===== config.mk =====
export PLATFORM = ihp-sg13g2
export DESIGN_NAME = usb_tx_encoder
export DESIGN_NICKNAME = d
export VERILOG_FILES = /design/src/rtl/usb_tx_pkg.sv /design/src/rtl/tx_byte_buffer.sv /design/src/rtl/usb_tx_encoder.sv
export SDC_FILE = /design/constraint.sdc
export NUM_CORES = 1
export LEC_CHECK = 0
export ABC_AREA = 1
export BUFFER_PORTS_ARGS = -buffer_cell sg13g2_buf_1
export CAP_MARGIN = 20
export CORE_MARGIN = 20
export CORE_UTILIZATION = 50
export DETAILED_ROUTE_END_ITERATION = 10
export PLACE_DENSITY = 0.69
export SLEW_MARGIN = 10
export SYNTH_ARGS = -nofsm -noshare
export SYNTH_HDL_FRONTEND = slang
export SYNTH_HIERARCHICAL = 1
export SYNTH_SLANG_ARGS = --single-unit
export TNS_END_PERCENT = 10

===== constraint.sdc =====
create_clock -name clk -period 1.44 [get_ports clk]
set_input_delay 0.36 -clock clk [delete_from_list [all_inputs] [get_ports clk]]
set_output_delay 0.36 -clock clk [all_outputs]
set_load 0.02 [all_outputs]

===== src/rtl/usb_tx_pkg.sv =====
// Shared types and constants for the USB full-speed transmit encoder.
// Line encodings are {d_plus, d_minus}.
package usb_tx_pkg;

    typedef enum logic [2:0] {
        IDLE,
        SHIFT,
        STUFF,
        EOP_SE0,
        EOP_J
    } tx_state_t;

    localparam logic [1:0] LINE_J   = 2'b10;
    localparam logic [1:0] LINE_K   = 2'b01;
    localparam logic [1:0] LINE_SE0 = 2'b00;

    localparam logic [2:0] STUFF_LIMIT  = 3'd6;
    localparam int         EOP_SE0_BITS = 2;

    // NRZI transition used for a data 0 and for a stuffed bit.
    function automatic logic [1:0] nrzi_toggle(input logic [1:0] line);
        return (line == LINE_J) ? LINE_K : LINE_J;
    endfunction

endpackage


===== src/rtl/tx_byte_buffer.sv =====
// Small synchronous FIFO with fall-through read data. A write while full
// is accepted only when a read retires an entry in the same cycle.
module tx_byte_buffer #(
    parameter int DEPTH = 2,
    parameter int WIDTH = 8
) (
    input  logic             clk,
    input  logic             n_rst,
    input  logic             wr_en,
    input  logic [WIDTH-1:0] wr_data,
    input  logic             rd_en,
    output logic [WIDTH-1:0] rd_data,
    output logic             full,
    output logic             empty
);

    localparam int AW = $clog2(DEPTH);

    logic [WIDTH-1:0] mem [DEPTH];
    logic [AW-1:0]    wr_ptr_reg;
    logic [AW-1:0]    rd_ptr_reg;
    logic [AW:0]      count_reg;
    logic             do_rd;
    logic             do_wr;

    assign full    = (count_reg == (AW+1)'(DEPTH));
    assign empty   = (count_reg == '0);
    assign do_rd   = rd_en && !empty;
    assign do_wr   = wr_en && (!full || do_rd);
    assign rd_data = mem[rd_ptr_reg];

    always_ff @(posedge clk or negedge n_rst) begin
        if (!n_rst) begin
            wr_ptr_reg <= '0;
            rd_ptr_reg <= '0;
            count_reg  <= '0;
        end else begin
            if (do_wr) wr_ptr_reg <= wr_ptr_reg + 1'b1;
            if (do_rd) rd_ptr_reg <= rd_ptr_reg + 1'b1;
            case ({do_wr, do_rd})
                2'b10:   count_reg <= count_reg + 1'b1;
                2'b01:   count_reg <= count_reg - 1'b1;
                default: count_reg <= count_reg;
            endcase
        end
    end

    always_ff @(posedge clk) begin
        if (do_wr) mem[wr_ptr_reg] <= wr_data;
    end

endmodule


===== src/rtl/usb_tx_encoder.sv =====
// USB full-speed transmitter: buffered bytes are serialised LSB first,
// bit-stuffed, NRZI encoded onto D+/D-, and closed with an SE0,SE0,J EOP.
module usb_tx_encoder
    import usb_tx_pkg::*;
#(
    parameter int CLKS_PER_BIT = 4,
    parameter int BUF_DEPTH    = 2
) (
    input  logic       clk,
    input  logic       n_rst,
    input  logic [7:0] tx_byte,
    input  logic       tx_byte_valid,
    input  logic       tx_eop_req,
    input  logic       clear_err,
    output logic       tx_ready,
    output logic       tx_active,
    output logic       d_plus,
    output logic       d_minus,
    output logic       overrun,
    output logic       underrun
);

    localparam int TW = $clog2(CLKS_PER_BIT);

    tx_state_t state_reg, state_next;
    logic [TW-1:0] tmr_reg, tmr_next;
    logic [7:0]    shift_reg, shift_next;
    logic [2:0]    bit_idx_reg, bit_idx_next;
    logic [2:0]    ones_reg, ones_next;
    logic [1:0]    line_reg, line_next;
    logic          active_reg, active_next;
    logic          eop_pending_reg, eop_pending_next;
    logic          overrun_reg, overrun_next;
    logic          underrun_reg, underrun_next;

    logic       pop;
    logic       boundary;
    logic       underrun_set;
    logic       eop_clear;
    logic       bit_start;
    logic       bit_end;
    logic [2:0] ones_inc;
    logic [7:0] buf_data;
    logic       buf_full;
    logic       buf_empty;

    tx_byte_buffer #(
        .DEPTH (BUF_DEPTH),
        .WIDTH (8)
    ) u_buf (
        .clk     (clk),
        .n_rst   (n_rst),
        .wr_en   (tx_byte_valid),
        .wr_data (tx_byte),
        .rd_en   (pop),
        .rd_data (buf_data),
        .full    (buf_full),
        .empty   (buf_empty)
    );

    assign bit_start = (tmr_reg == '0);
    assign bit_end   = (tmr_reg == TW'(CLKS_PER_BIT - 1));
    assign ones_inc  = shift_reg[0] ? (ones_reg + 3'd1) : 3'd0;

    always_ff @(posedge clk or negedge n_rst) begin
        if (!n_rst) begin
            state_reg       <= IDLE;
            tmr_reg         <= '0;
            shift_reg       <= '0;
            bit_idx_reg     <= '0;
            ones_reg        <= '0;
            line_reg        <= LINE_J;
            active_reg      <= 1'b0;
            eop_pending_reg <= 1'b0;
            overrun_reg     <= 1'b0;
            underrun_reg    <= 1'b0;
        end else begin
            state_reg       <= state_next;
            tmr_reg         <= tmr_next;
            shift_reg       <= shift_next;
            bit_idx_reg     <= bit_idx_next;
            ones_reg        <= ones_next;
            line_reg        <= line_next;
            active_reg      <= active_next;
            eop_pending_reg <= eop_pending_next;
            overrun_reg     <= overrun_next;
            underrun_reg    <= underrun_next;
        end
    end

    always_comb begin
        state_next   = state_reg;
        tmr_next     = '0;
        shift_next   = shift_reg;
        bit_idx_next = bit_idx_reg;
        ones_next    = ones_reg;
        line_next    = line_reg;
        active_next  = active_reg;
        pop          = 1'b0;
        boundary     = 1'b0;
        underrun_set = 1'b0;
        eop_clear    = 1'b0;

        if (state_reg != IDLE) tmr_next = bit_end ? '0 : tmr_reg + 1'b1;

        // Line updates on the first cycle of each bit; decisions on the last.
        case (state_reg)
            IDLE: begin
                if (!buf_empty) begin
                    pop          = 1'b1;
                    shift_next   = buf_data;
                    bit_idx_next = '0;
                    ones_next    = '0;
                    line_next    = LINE_J;
                    active_next  = 1'b1;
                    state_next   = SHIFT;
                end
            end
            SHIFT: begin
                if (bit_start) line_next = shift_reg[0] ? line_reg : nrzi_toggle(line_reg);
                if (bit_end) begin
                    ones_next    = ones_inc;
                    shift_next   = {1'b0, shift_reg[7:1]};
                    bit_idx_next = bit_idx_reg + 1'b1;
                    if (ones_inc == STUFF_LIMIT) state_next = STUFF;
                    else if (bit_idx_reg == 3'd7) boundary = 1'b1;
                end
            end
            STUFF: begin
                if (bit_start) line_next = nrzi_toggle(line_reg);
                if (bit_end) begin
                    ones_next = '0;
                    // Bit index already wrapped to 0 when the stuff followed bit 7.
                    if (bit_idx_reg == 3'd0) boundary = 1'b1;
                    else state_next = SHIFT;
                end
            end
            EOP_SE0: begin
                if (bit_start) line_next = LINE_SE0;
                if (bit_end) begin
                    if (bit_idx_reg == 3'(EOP_SE0_BITS - 1)) state_next = EOP_J;
                    else bit_idx_next = bit_idx_reg + 1'b1;
                end
            end
            EOP_J: begin
                if (bit_start) line_next = LINE_J;
                if (bit_end) begin
                    active_next = 1'b0;
                    state_next  = IDLE;
                end
            end
            default: state_next = IDLE;
        endcase

        if (boundary) begin
            if (!buf_empty) begin
                pop          = 1'b1;
                shift_next   = buf_data;
                bit_idx_next = '0;
                state_next   = SHIFT;
            end else begin
                bit_idx_next = '0;
                eop_clear    = 1'b1;
                underrun_set = !eop_pending_reg;
                state_next   = EOP_SE0;
            end
        end
    end

    // A request still held while the EOP is on the line belongs to the packet
    // being closed, so it must not arm an EOP for the next packet.
    always_comb begin
        eop_pending_next = eop_pending_reg;
        if (eop_clear)
            eop_pending_next = 1'b0;
        else if (tx_eop_req && (active_reg || !buf_empty) &&
                 state_reg != EOP_SE0 && state_reg != EOP_J)
            eop_pending_next = 1'b1;

        overrun_next = overrun_reg;
        if (clear_err) overrun_next = 1'b0;
        else if (tx_byte_valid && buf_full && !pop) overrun_next = 1'b1;

        underrun_next = underrun_reg;
        if (clear_err) underrun_next = 1'b0;
        else if (underrun_set) underrun_next = 1'b1;
    end

    assign tx_ready  = !buf_full;
    assign tx_active = active_reg;
    assign d_plus    = line_reg[1];
    assign d_minus   = line_reg[0];
    assign overrun   = overrun_reg;
    assign underrun  = underrun_reg;

endmodule

==> results of run 1 <==
## per-layer routing
layer / routed length (um) / track usage [%]
Metal2: 3566 / 14.16
Metal3: 2710 / 8.176
Metal4: 110 / 0
Metal5: 0 / 0
## worst max-delay path, stage by stage, from the launching register on
cell and delay [ns]:
dfrbpq_2 0.22, nor2_2 0.11, nand2_2 0.10, a21oi_2 0.10
nand3_1 0.12, nand2_2 0.07, inv_4 0.03, nand2_2 0.03
nand2_2 0.07, nor2_2 0.14, buf_1 0.11, nand2_1 0.05
o21ai_1 0.04
## synthesized netlist by cell type (all sizes together)
cell type,instances
a22oi,1
a21oi,11
xor2,1
inv,47
or3,1
nand2,119
tiehi,1
nor2b,2
nand3,15
o21ai,34
nand2b,1
nand3b,1
dfrbpq,45
buf,5
xnor2,2
nor3,5
and3,1
nor2,21
## repair_timing
action	CTS	global route
endpoints found under the setup margin	0	25
setup buffers	0	10
resized for setup	0	6
## cell families after synthesis
family	share of synthesized area (%)
AOI/OAI and AO/OA	9.858
DFF	50.54
other	0.1664
xor gates and xnor gates	0.9983
and+or+nand+nor	30.45
buffers and inverters	7.987
## worst max path at each step
stage / start / end / slack, ns / depth (start not counted)
finish: state_reg[2] / u_buf/mem[0][3] / 0.12 / 12
global route: state_reg[2] / u_buf/mem[1][1] / 0.005 / 12
CTS: state_reg[1] / u_buf/mem[0][3] / 0.007 / 12
detailed placement: state_reg[2] / u_buf/mem[0][3] / 0.02 / 12
global placement: state_reg[1] / u_buf/mem[0][6] / 0.07 / 12
floorplan: state_reg[1] / u_buf/mem[0][4] / 0.12 / 13
## where the power goes
group,switching [uW],internal (uW)
clock,268,236
combinational,1010,621
sequential,220,2450
## layout make-up
cell class | count | area [um2] | area share, %
clock buffers | 9 | 130.6 | 2.663
inverters | 47 | 270.3 | 5.510
tie cells | 16 | 116.1 | 2.367
repair buffers | 44 | 352.0 | 7.175
clock inverters | 3 | 16.33 | 0.3328
flip-flops and latches | 45 | 2212 | 45.08
multi-input cells | 215 | 1809 | 36.87
## metrics by stage
step	total power, uW	worst slack [ns]
after CTS	4776	0.007310
after global placement	4217	0.06903
after global routing	5147	0.004784
after detailed placement	4257	0.01874
after floorplan	3866	0.1221
final	4796	0.1196
==> results.sh, run 1 <==
export IMPL_drt_pre_antenna_iters=4
export IMPL_antenna_found_initial=0
export IMPL_hold_violations=0
export IMPL_remaining_drc_errors=0
export IMPL_row_count=24
export IMPL_yosysWarningCount=4
export IMPL_ant_nets=0
export IMPL_finish_instance_area_um2=4906
export IMPL_vdd_ir_drop_worst_mv=9.721
export IMPL_syn2layout_area_growth_pct=12.48
export IMPL_maxCapViolations=0
export IMPL_tightest_slew_ns=0.2555
export IMPL_criticalPathCategory="reg -> reg"
export IMPL_cts_tree="done"
export IMPL_synth_seq_cells=45
export IMPL_syn_inst=313
export IMPL_layout_drive_gt1_share_pct=10.82
export IMPL_clk_latency_ns=0.23
export IMPL_arrival_ns=1.42
export IMPL_cts_buffers=9
export IMPL_grt_usage_pct=5.387
export IMPL_min_period_over_period_pct=91.70
export IMPL_grt_pass1_wl_mm=10.76
export IMPL_power_density_nw_per_um2=977.6
export IMPL_first_iter_violations=100
export IMPL_grt_max_degree=9
export IMPL_initial_core_util_pct=51.63
export IMPL_grt_pass1_vias=1960
export IMPL_die_width_um=133.4
export IMPL_ys_seq_area_share_pct=50.54
export IMPL_cts_root_buffer_cell="buf_4"
export IMPL_synth_area_leaders="dfrbpq_1 (51%), nand2_1 (18%), o21ai_1 (7.1%)"
export IMPL_reg2reg_to="u_buf/mem[0][3]"
export IMPL_layout_commonest_cell="nand2_1"
export IMPL_r2r_start="state_reg[2]"
export IMPL_rsz0062_at_grt="false"
export IMPL_hold_path_depth=2
export IMPL_min_from="clear_err"
export IMPL_avgRoutedWirePerCell_um=16.85
export IMPL_netlist_area_leader_share_pct=50.54
export IMPL_vias=1962
export IMPL_path_max_fanout=6
export IMPL_yosysTopAreaCell="dfrbpq_1"
export IMPL_critPathCaptureType="flip-flop"
export IMPL_hold_buffers=0
export IMPL_dpl_hpwl_mm=4.921
export IMPL_num_io_pins=19
export IMPL_cts_max_level=3
export IMPL_fin_skew_ns=0.005432
export IMPL_hold_path_class="in -> reg"
export IMPL_hold_slack_ns=0.2561
export IMPL_fin_nets=391
export IMPL_yosysUniqueCellTypes=27
export IMPL_postLayoutCoreUtil_pct=58.08
export IMPL_max_slew_margin_pct=89.81
export IMPL_coreArea_um2=8448
export IMPL_fmax_mhz=757.3
export IMPL_syn_area_um2=4362
export IMPL_syn_avg_cell_area_um2=13.94
export IMPL_fin_crit_ns=1.320
export IMPL_port_buffers=18
export IMPL_largest_reg_flops=16
export IMPL_diodes=0
export IMPL_place_inst=357
export IMPL_final_cell_mix="nand2_1 (105), inv_1 (46), buf_1 (42)"
export IMPL_path_clk_slew_ns=0.05
export IMPL_timing_setup_tns_ns=0
export IMPL_gr_total_overflow=0
export IMPL_hold_end="overrun"
export IMPL_tap_cells=0
export IMPL_p_leak_uw=0.2395
export IMPL_cts_buffer_depth=2
export IMPL_drv_fanout=0
export IMPL_fillers=482
export IMPL_placed_area_um2=4672
export IMPL_clock_sinks=45
export IMPL_viasPerCell=5.177
export IMPL_fin_cells=379
export IMPL_die_y_um=133.4
export IMPL_required_ns=1.54
export IMPL_fp_dieArea_um2=17800
export IMPL_report_final_slew_viol_count=0
export IMPL_start_kind="flip-flop"
export IMPL_status="finished clean"
export IMPL_wl_mm=6.387
export IMPL_reg2reg_depth=12
export IMPL_rrSetupSlack_ns=0.12
export IMPL_place_congestion=0.4739
export IMPL_setup_violations=0
Note: power is estimated with default switching activity, not from simulation.
==> run 2, diff against run 1 <==
--- a/config.mk
+++ b/config.mk
@@ -5,7 +5,6 @@
 export SDC_FILE = /design/constraint.sdc
 export NUM_CORES = 1
 export LEC_CHECK = 0
-export ABC_AREA = 1
 export BUFFER_PORTS_ARGS = -buffer_cell sg13g2_buf_1
 export CAP_MARGIN = 20
 export CORE_MARGIN = 20
==> results.sh, run 2 <==
export IMPL_status="finished clean"
export IMPL_cp_endpoint="shift_reg[1]"
export IMPL_gr_total_overflow=0
export IMPL_diodes=0
export IMPL_cts_tree="done"
export IMPL_r2r_start="state_reg[0]"
export IMPL_start_kind="flip-flop"
export IMPL_largest_reg_flops=16
export IMPL_required_ns=1.54
export IMPL_maxCapViolations=0
export IMPL_min_period_over_period_pct=94.86
export IMPL_port_buffers=18
export IMPL_fp_dieArea_um2=17860
export IMPL_synthTopCellsByCount="dfrbpq_1 (45), o21ai_1 (35), mux2_1 (29), nor2_1 (21), a21oi_1 (16)"
export IMPL_ant_nets=0
export IMPL_hold_buffers=0
export IMPL_wl_mm=6.858
export IMPL_netlist_area_leader_share_pct=50.27
export IMPL_layout_commonest_cell="dfrbpq_1"
export IMPL_cts_resized=0
export IMPL_remaining_drc_errors=0
export IMPL_path_max_fanout=8
export IMPL_fin_crit_ns=1.366
export IMPL_setup_violations=0
export IMPL_final_cell_mix="dfrbpq_1 (45), buf_1 (39), o21ai_1 (35)"
export IMPL_yosysMostFrequentCell="dfrbpq_1"
export IMPL_grt_usage_pct=5.544
export IMPL_cts_buffers=9
export IMPL_tap_cells=0
export IMPL_die_width_um=133.7
export IMPL_rsz0062_at_grt="true"
export IMPL_syn_avg_cell_area_um2=17.75
export IMPL_syn_inst=247
export IMPL_antenna_found_initial=0
export IMPL_cp_startpoint="state_reg[0]"
export IMPL_tightest_slew_ns=0.2872
export IMPL_row_count=24
export IMPL_clk_latency_ns=0.23
export IMPL_grt_max_degree=9
export IMPL_num_io_pins=19
export IMPL_synth_seq_cells=45
export IMPL_reg2reg_depth=7
export IMPL_cts_buffer_depth=2
export IMPL_syn_area_um2=4385
export IMPL_rrSetupSlack_ns=0.07
export IMPL_coreArea_um2=8448
export IMPL_timing_setup_tns_ns=0
export IMPL_cts_setup_buffers=0
export IMPL_viasPerCell=5.968
export IMPL_criticalPathCategory="reg -> reg"
export IMPL_dpl_hpwl_mm=5.241
export IMPL_path_clk_slew_ns=0.05
export IMPL_synth_area_leaders="dfrbpq_1 (50%), mux2_1 (12%), o21ai_1 (7.2%)"
export IMPL_yosysUniqueCellTypes=29
export IMPL_finish_instance_area_um2=4883
export IMPL_cts_max_level=3
export IMPL_grt_pass1_vias=1860
export IMPL_reg2reg_to="shift_reg[1]"
export IMPL_report_final_slew_viol_count=0
export IMPL_fin_skew_ns=0.009945
export IMPL_grt_pass1_wl_mm=11.01
export IMPL_hold_slack_ns=0.2610
export IMPL_ys_flop_type="dfrbpq_1"
export IMPL_drv_fanout=0
export IMPL_die_y_um=133.7
export IMPL_vdd_ir_drop_worst_mv=8.696
export IMPL_first_iter_violations=66
export IMPL_p_leak_uw=0.2497
export IMPL_yosysTopAreaCell="dfrbpq_1"
export IMPL_hold_violations=0
export IMPL_drt_pre_antenna_iters=4
export IMPL_yosysWarningCount=4
export IMPL_max_slew_margin_pct=88.55
export IMPL_initial_core_util_pct=51.91
export IMPL_cts_root_buffer_cell="buf_4"
export IMPL_vias=1838
export IMPL_ys_seq_area_share_pct=50.27
export IMPL_hold_path_class="in -> reg"
export IMPL_critPathCaptureType="flip-flop"
export IMPL_place_congestion=0.4802
export IMPL_arrival_ns=1.47
export IMPL_layout_drive_gt1_share_pct=7.468
export IMPL_clock_sinks=45
export IMPL_power_density_nw_per_um2=985.8
export IMPL_syn2layout_area_growth_pct=11.34
export IMPL_fmax_mhz=732.1
export IMPL_power_uw=4813
export IMPL_placed_area_um2=4727
export IMPL_avgRoutedWirePerCell_um=22.27
export IMPL_fin_nets=320
[run 2: cell count changes after synthesis, moves of 7 or more]
cell,delta
nand2b_1,+7
nand2_1,-100
nand2_2,-11
nand3_1,-10
mux2_1,+29
inv_1,-36
a21oi_1,+7
nor2b_1,+12
a22oi_1,+8
[run 2: cell families after synthesis]
logic type	synth area share, %
buffers and inverters	4.676
multiplexers	12.00
other	0.1655
AND/OR/NAND/NOR	16.67
XOR/XNOR	1.324
flip-flops	50.27
AO/OA/AOI/OAI	14.89
[run 2: stage by stage]
stage,util (%),cells,worst slack [ns]
floorplan,-,262,0.01084
global placement,55.95,296,0.1059
detailed placement,55.95,296,0.03508
CTS,57.69,308,0.01741
global route,57.80,308,-0.01708
finish,57.80,308,0.07399
[run 2: how the worst min path moves through the flow]
stage               slack [ns]             start  cells past startpoint               end
global placement          0.28          underrun                      2          underrun
CTS                       0.25         clear_err                      2          underrun
global route              0.25         clear_err                      2          underrun
detailed placement        0.29          underrun                      2          underrun
finish                    0.26         clear_err                      2          underrun
floorplan                 0.27  u_buf/wr_ptr_reg                      1  u_buf/wr_ptr_reg
[run 2: report_power, final]
| group | internal [uW] | switching, uW |
|---|---|---|
| Clock | 236 | 277 |
| Sequential | 2410 | 240 |
| Combinational | 870 | 781 |
[run 2: critical path: stages, from the launching register on]
cell      delay (ns)
dfrbpq_1        0.23
nor2b_2         0.16
nand2_2         0.08
a221oi_1        0.20
buf_1           0.14
buf_2           0.14
nor2b_2         0.20
o21ai_1         0.09
[run 2: area by class of cell]
class | count | area (um2)
multi-input cells | 181 | 1972
repair buffers | 47 | 404.6
inverters | 7 | 38.10
tie cells | 16 | 116.1
flip-flops and latches | 45 | 2205
fillers | 442 | 3565
clock inverters | 3 | 16.33
clock buffers | 9 | 130.6
[run 2: per-layer routing]
layer   track usage [%]  wire [um]
Metal5                0         20
Metal4          0.05369        199
Metal3            8.136       2796
Metal2            14.87       3843
==> run 3, diff against run 2 <==
--- a/config.mk
+++ b/config.mk
@@ -5,12 +5,13 @@
 export SDC_FILE = /design/constraint.sdc
 export NUM_CORES = 1
 export LEC_CHECK = 0
+export ABC_AREA = 1
 export BUFFER_PORTS_ARGS = -buffer_cell sg13g2_buf_1
 export CAP_MARGIN = 20
 export CORE_MARGIN = 20
 export CORE_UTILIZATION = 50
 export DETAILED_ROUTE_END_ITERATION = 10
-export PLACE_DENSITY = 0.69
+export PLACE_DENSITY = 0.7
 export SLEW_MARGIN = 10
 export SYNTH_ARGS = -nofsm -noshare
 export SYNTH_HDL_FRONTEND = slang
==> results.sh, run 3 (synthesis gave the netlist of run 1 again) <==
export IMPL_status="finished clean"
export IMPL_num_io_pins=19
export IMPL_cts_max_level=3
export IMPL_start_kind="flip-flop"
export IMPL_min_period_over_period_pct=93.54
export IMPL_preCtsSetupSlack_ns=0.03775
export IMPL_fin_crit_ns=1.347
export IMPL_ant_nets=0
export IMPL_hold_path_depth=2
export IMPL_postLayoutCoreUtil_pct=57.52
export IMPL_layout_drive_gt1_share_pct=10.13
export IMPL_initial_core_util_pct=51.63
export IMPL_min_from="clear_err"
export IMPL_place_inst=358
export IMPL_metal4_usage_pct=0
export IMPL_criticalPathCategory="reg -> reg"
export IMPL_hold_violations=0
export IMPL_place_congestion=0.4730
export IMPL_hold_end="overrun"
export IMPL_syn2layout_area_growth_pct=11.40
export IMPL_grt_pass1_wl_mm=11.06
export IMPL_drv_fanout=0
export IMPL_report_final_slew_viol_count=0
export IMPL_p_leak_uw=0.2409
export IMPL_viasPerCell=5.272
export IMPL_fin_skew_ns=0.004104
export IMPL_setup_violations=0
export IMPL_hold_path_class="in -> reg"
export IMPL_dpl_hpwl_mm=5.177
export IMPL_power_density_nw_per_um2=982.1
export IMPL_critPathCaptureType="flip-flop"
export IMPL_path_max_fanout=8
export IMPL_die_width_um=133.4
export IMPL_cp_top_family="simple AND/OR/NAND/NOR gates"
export IMPL_max_slew_margin_pct=89.88
export IMPL_grt_usage_pct=5.468
export IMPL_layout_setup_ws_ns=0.09301
export IMPL_maxCapViolations=0
export IMPL_grt_busiest_layer="Metal2"
export IMPL_tightest_slew_ns=0.2538
export IMPL_die_y_um=133.4
export IMPL_arrival_ns=1.43
export IMPL_final_cell_mix="nand2_1 (107), inv_1 (46), dfrbpq_1 (44)"
export IMPL_grt_max_degree=9
export IMPL_slowest_stage="dfrbpq_1"
export IMPL_crit_top_cell="nand2_1"
export IMPL_path_clk_slew_ns=0.05
export IMPL_grt_util_metal3_pct=8.036
export IMPL_placed_area_um2=4665
export IMPL_cts_buffer_depth=2
export IMPL_cts_buffers=9
export IMPL_reg2reg_depth=13
export IMPL_wl_mm=6.465
export IMPL_fmax_mhz=742.4
export IMPL_reg2reg_to="u_buf/mem[0][5]"
export IMPL_port_buffers=18
export IMPL_largest_reg_flops=16
export IMPL_antenna_found_initial=0
export IMPL_tap_cells=0
export IMPL_diodes=0
export IMPL_avgRoutedWirePerCell_um=17.24
export IMPL_fin_nets=387
export IMPL_clk_latency_ns=0.22
export IMPL_rrSetupSlack_ns=0.09
export IMPL_fp_dieArea_um2=17800
export IMPL_layout_commonest_cell="nand2_1"
export IMPL_vdd_ir_drop_worst_mv=7.891
export IMPL_gr_usage_metal2_pct=14.72
export IMPL_hold_slack_ns=0.2628
export IMPL_fin_cells=375
export IMPL_coreArea_um2=8448
export IMPL_cp_startpoint="bit_idx_reg[1]"
export IMPL_drt_pre_antenna_iters=4
export IMPL_row_count=24
export IMPL_worstPathCellList="nand2_1 > nor2_1 > nand2_1 > nand2_1 > nand3_1 > nand2_2 > inv_4 > nand2_2 > nand2_2 > nor2_2 > buf_8 > nand2_1 > o21ai_1"
export IMPL_remaining_drc_errors=0
export IMPL_r2r_start="bit_idx_reg[1]"
export IMPL_cts_tree="done"
export IMPL_fillers=487
export IMPL_cts_root_buffer_cell="buf_4"
export IMPL_clock_sinks=45
export IMPL_critPathMaxStageDelay_ns=0.22
export IMPL_gr_total_overflow=0
export IMPL_vias=1977
export IMPL_required_ns=1.52
export IMPL_critPathBufInv=2
export IMPL_first_iter_violations=83
export IMPL_finish_instance_area_um2=4859
export IMPL_grt_pass1_vias=2036
run 3: cell count changes in the layout (fill, tap and decap cells not counted), sizes merged, moves of 5 or more:
cell | before | now
a21o | 5 | 0
a21oi | 16 | 11
a22oi | 9 | 1
and2 | 5 | 0
buf | 56 | 49
inv | 10 | 50
mux2 | 29 | 0
nand2 | 8 | 119
nand2b | 10 | 1
nand3 | 5 | 15
nor2b | 15 | 2
run 3: timing repair:
action / 4_1_cts / 5_1_grt
setup buffers: 0 / 5
hold buffers: 0 / 0
resized for setup: 0 / 4
setup endpoints to repair: 0 / 19
run 3: power by group:
| group | internal, uW | switching, uW |
|---|---|---|
| logic | 605 | 1020 |
| clock network | 236 | 263 |
| registers | 2440 | 204 |
run 3: final cells by class:
cell class	count	area (um2)	area share, %
tie cells	16	116.1	2.390
clock inverters	3	16.33	0.3361
repair buffers	40	317.5	6.535
multi-input cells	215	1802	37.08
clock buffers	9	130.6	2.689
flip-flops and latches	45	2206	45.41
inverters	47	270.3	5.564
run 3: worst max-delay path by stage:
stage,end,slack (ns),cells after the start
after floorplan,u_buf/mem[0][4],0.12,13
after global placement,u_buf/mem[1][4],0.08,12
after detailed placement,u_buf/mem[1][4],0.04,12
after CTS,u_buf/mem[1][4],0.01,12
after global routing,u_buf/mem[0][5],-0.008,12
final,u_buf/mem[0][5],0.09,13
run 3: routing by layer:
layer	routed length [um]	up-vias	share of wire, %
Metal1	-	1117	-
Metal2	3732	838	58
Metal3	2657	22	41
Metal4	76	0	1.2
Metal5	0	-	0
run 3: through the flow:
step | TNS (ns) | total power [uW]
final | 0 | 4772
after floorplan | 0 | 3866
after detailed placement | 0 | 4260
after global routing | -0.007662 | 5114
after CTS | 0 | 4767
after global placement | 0 | 4205
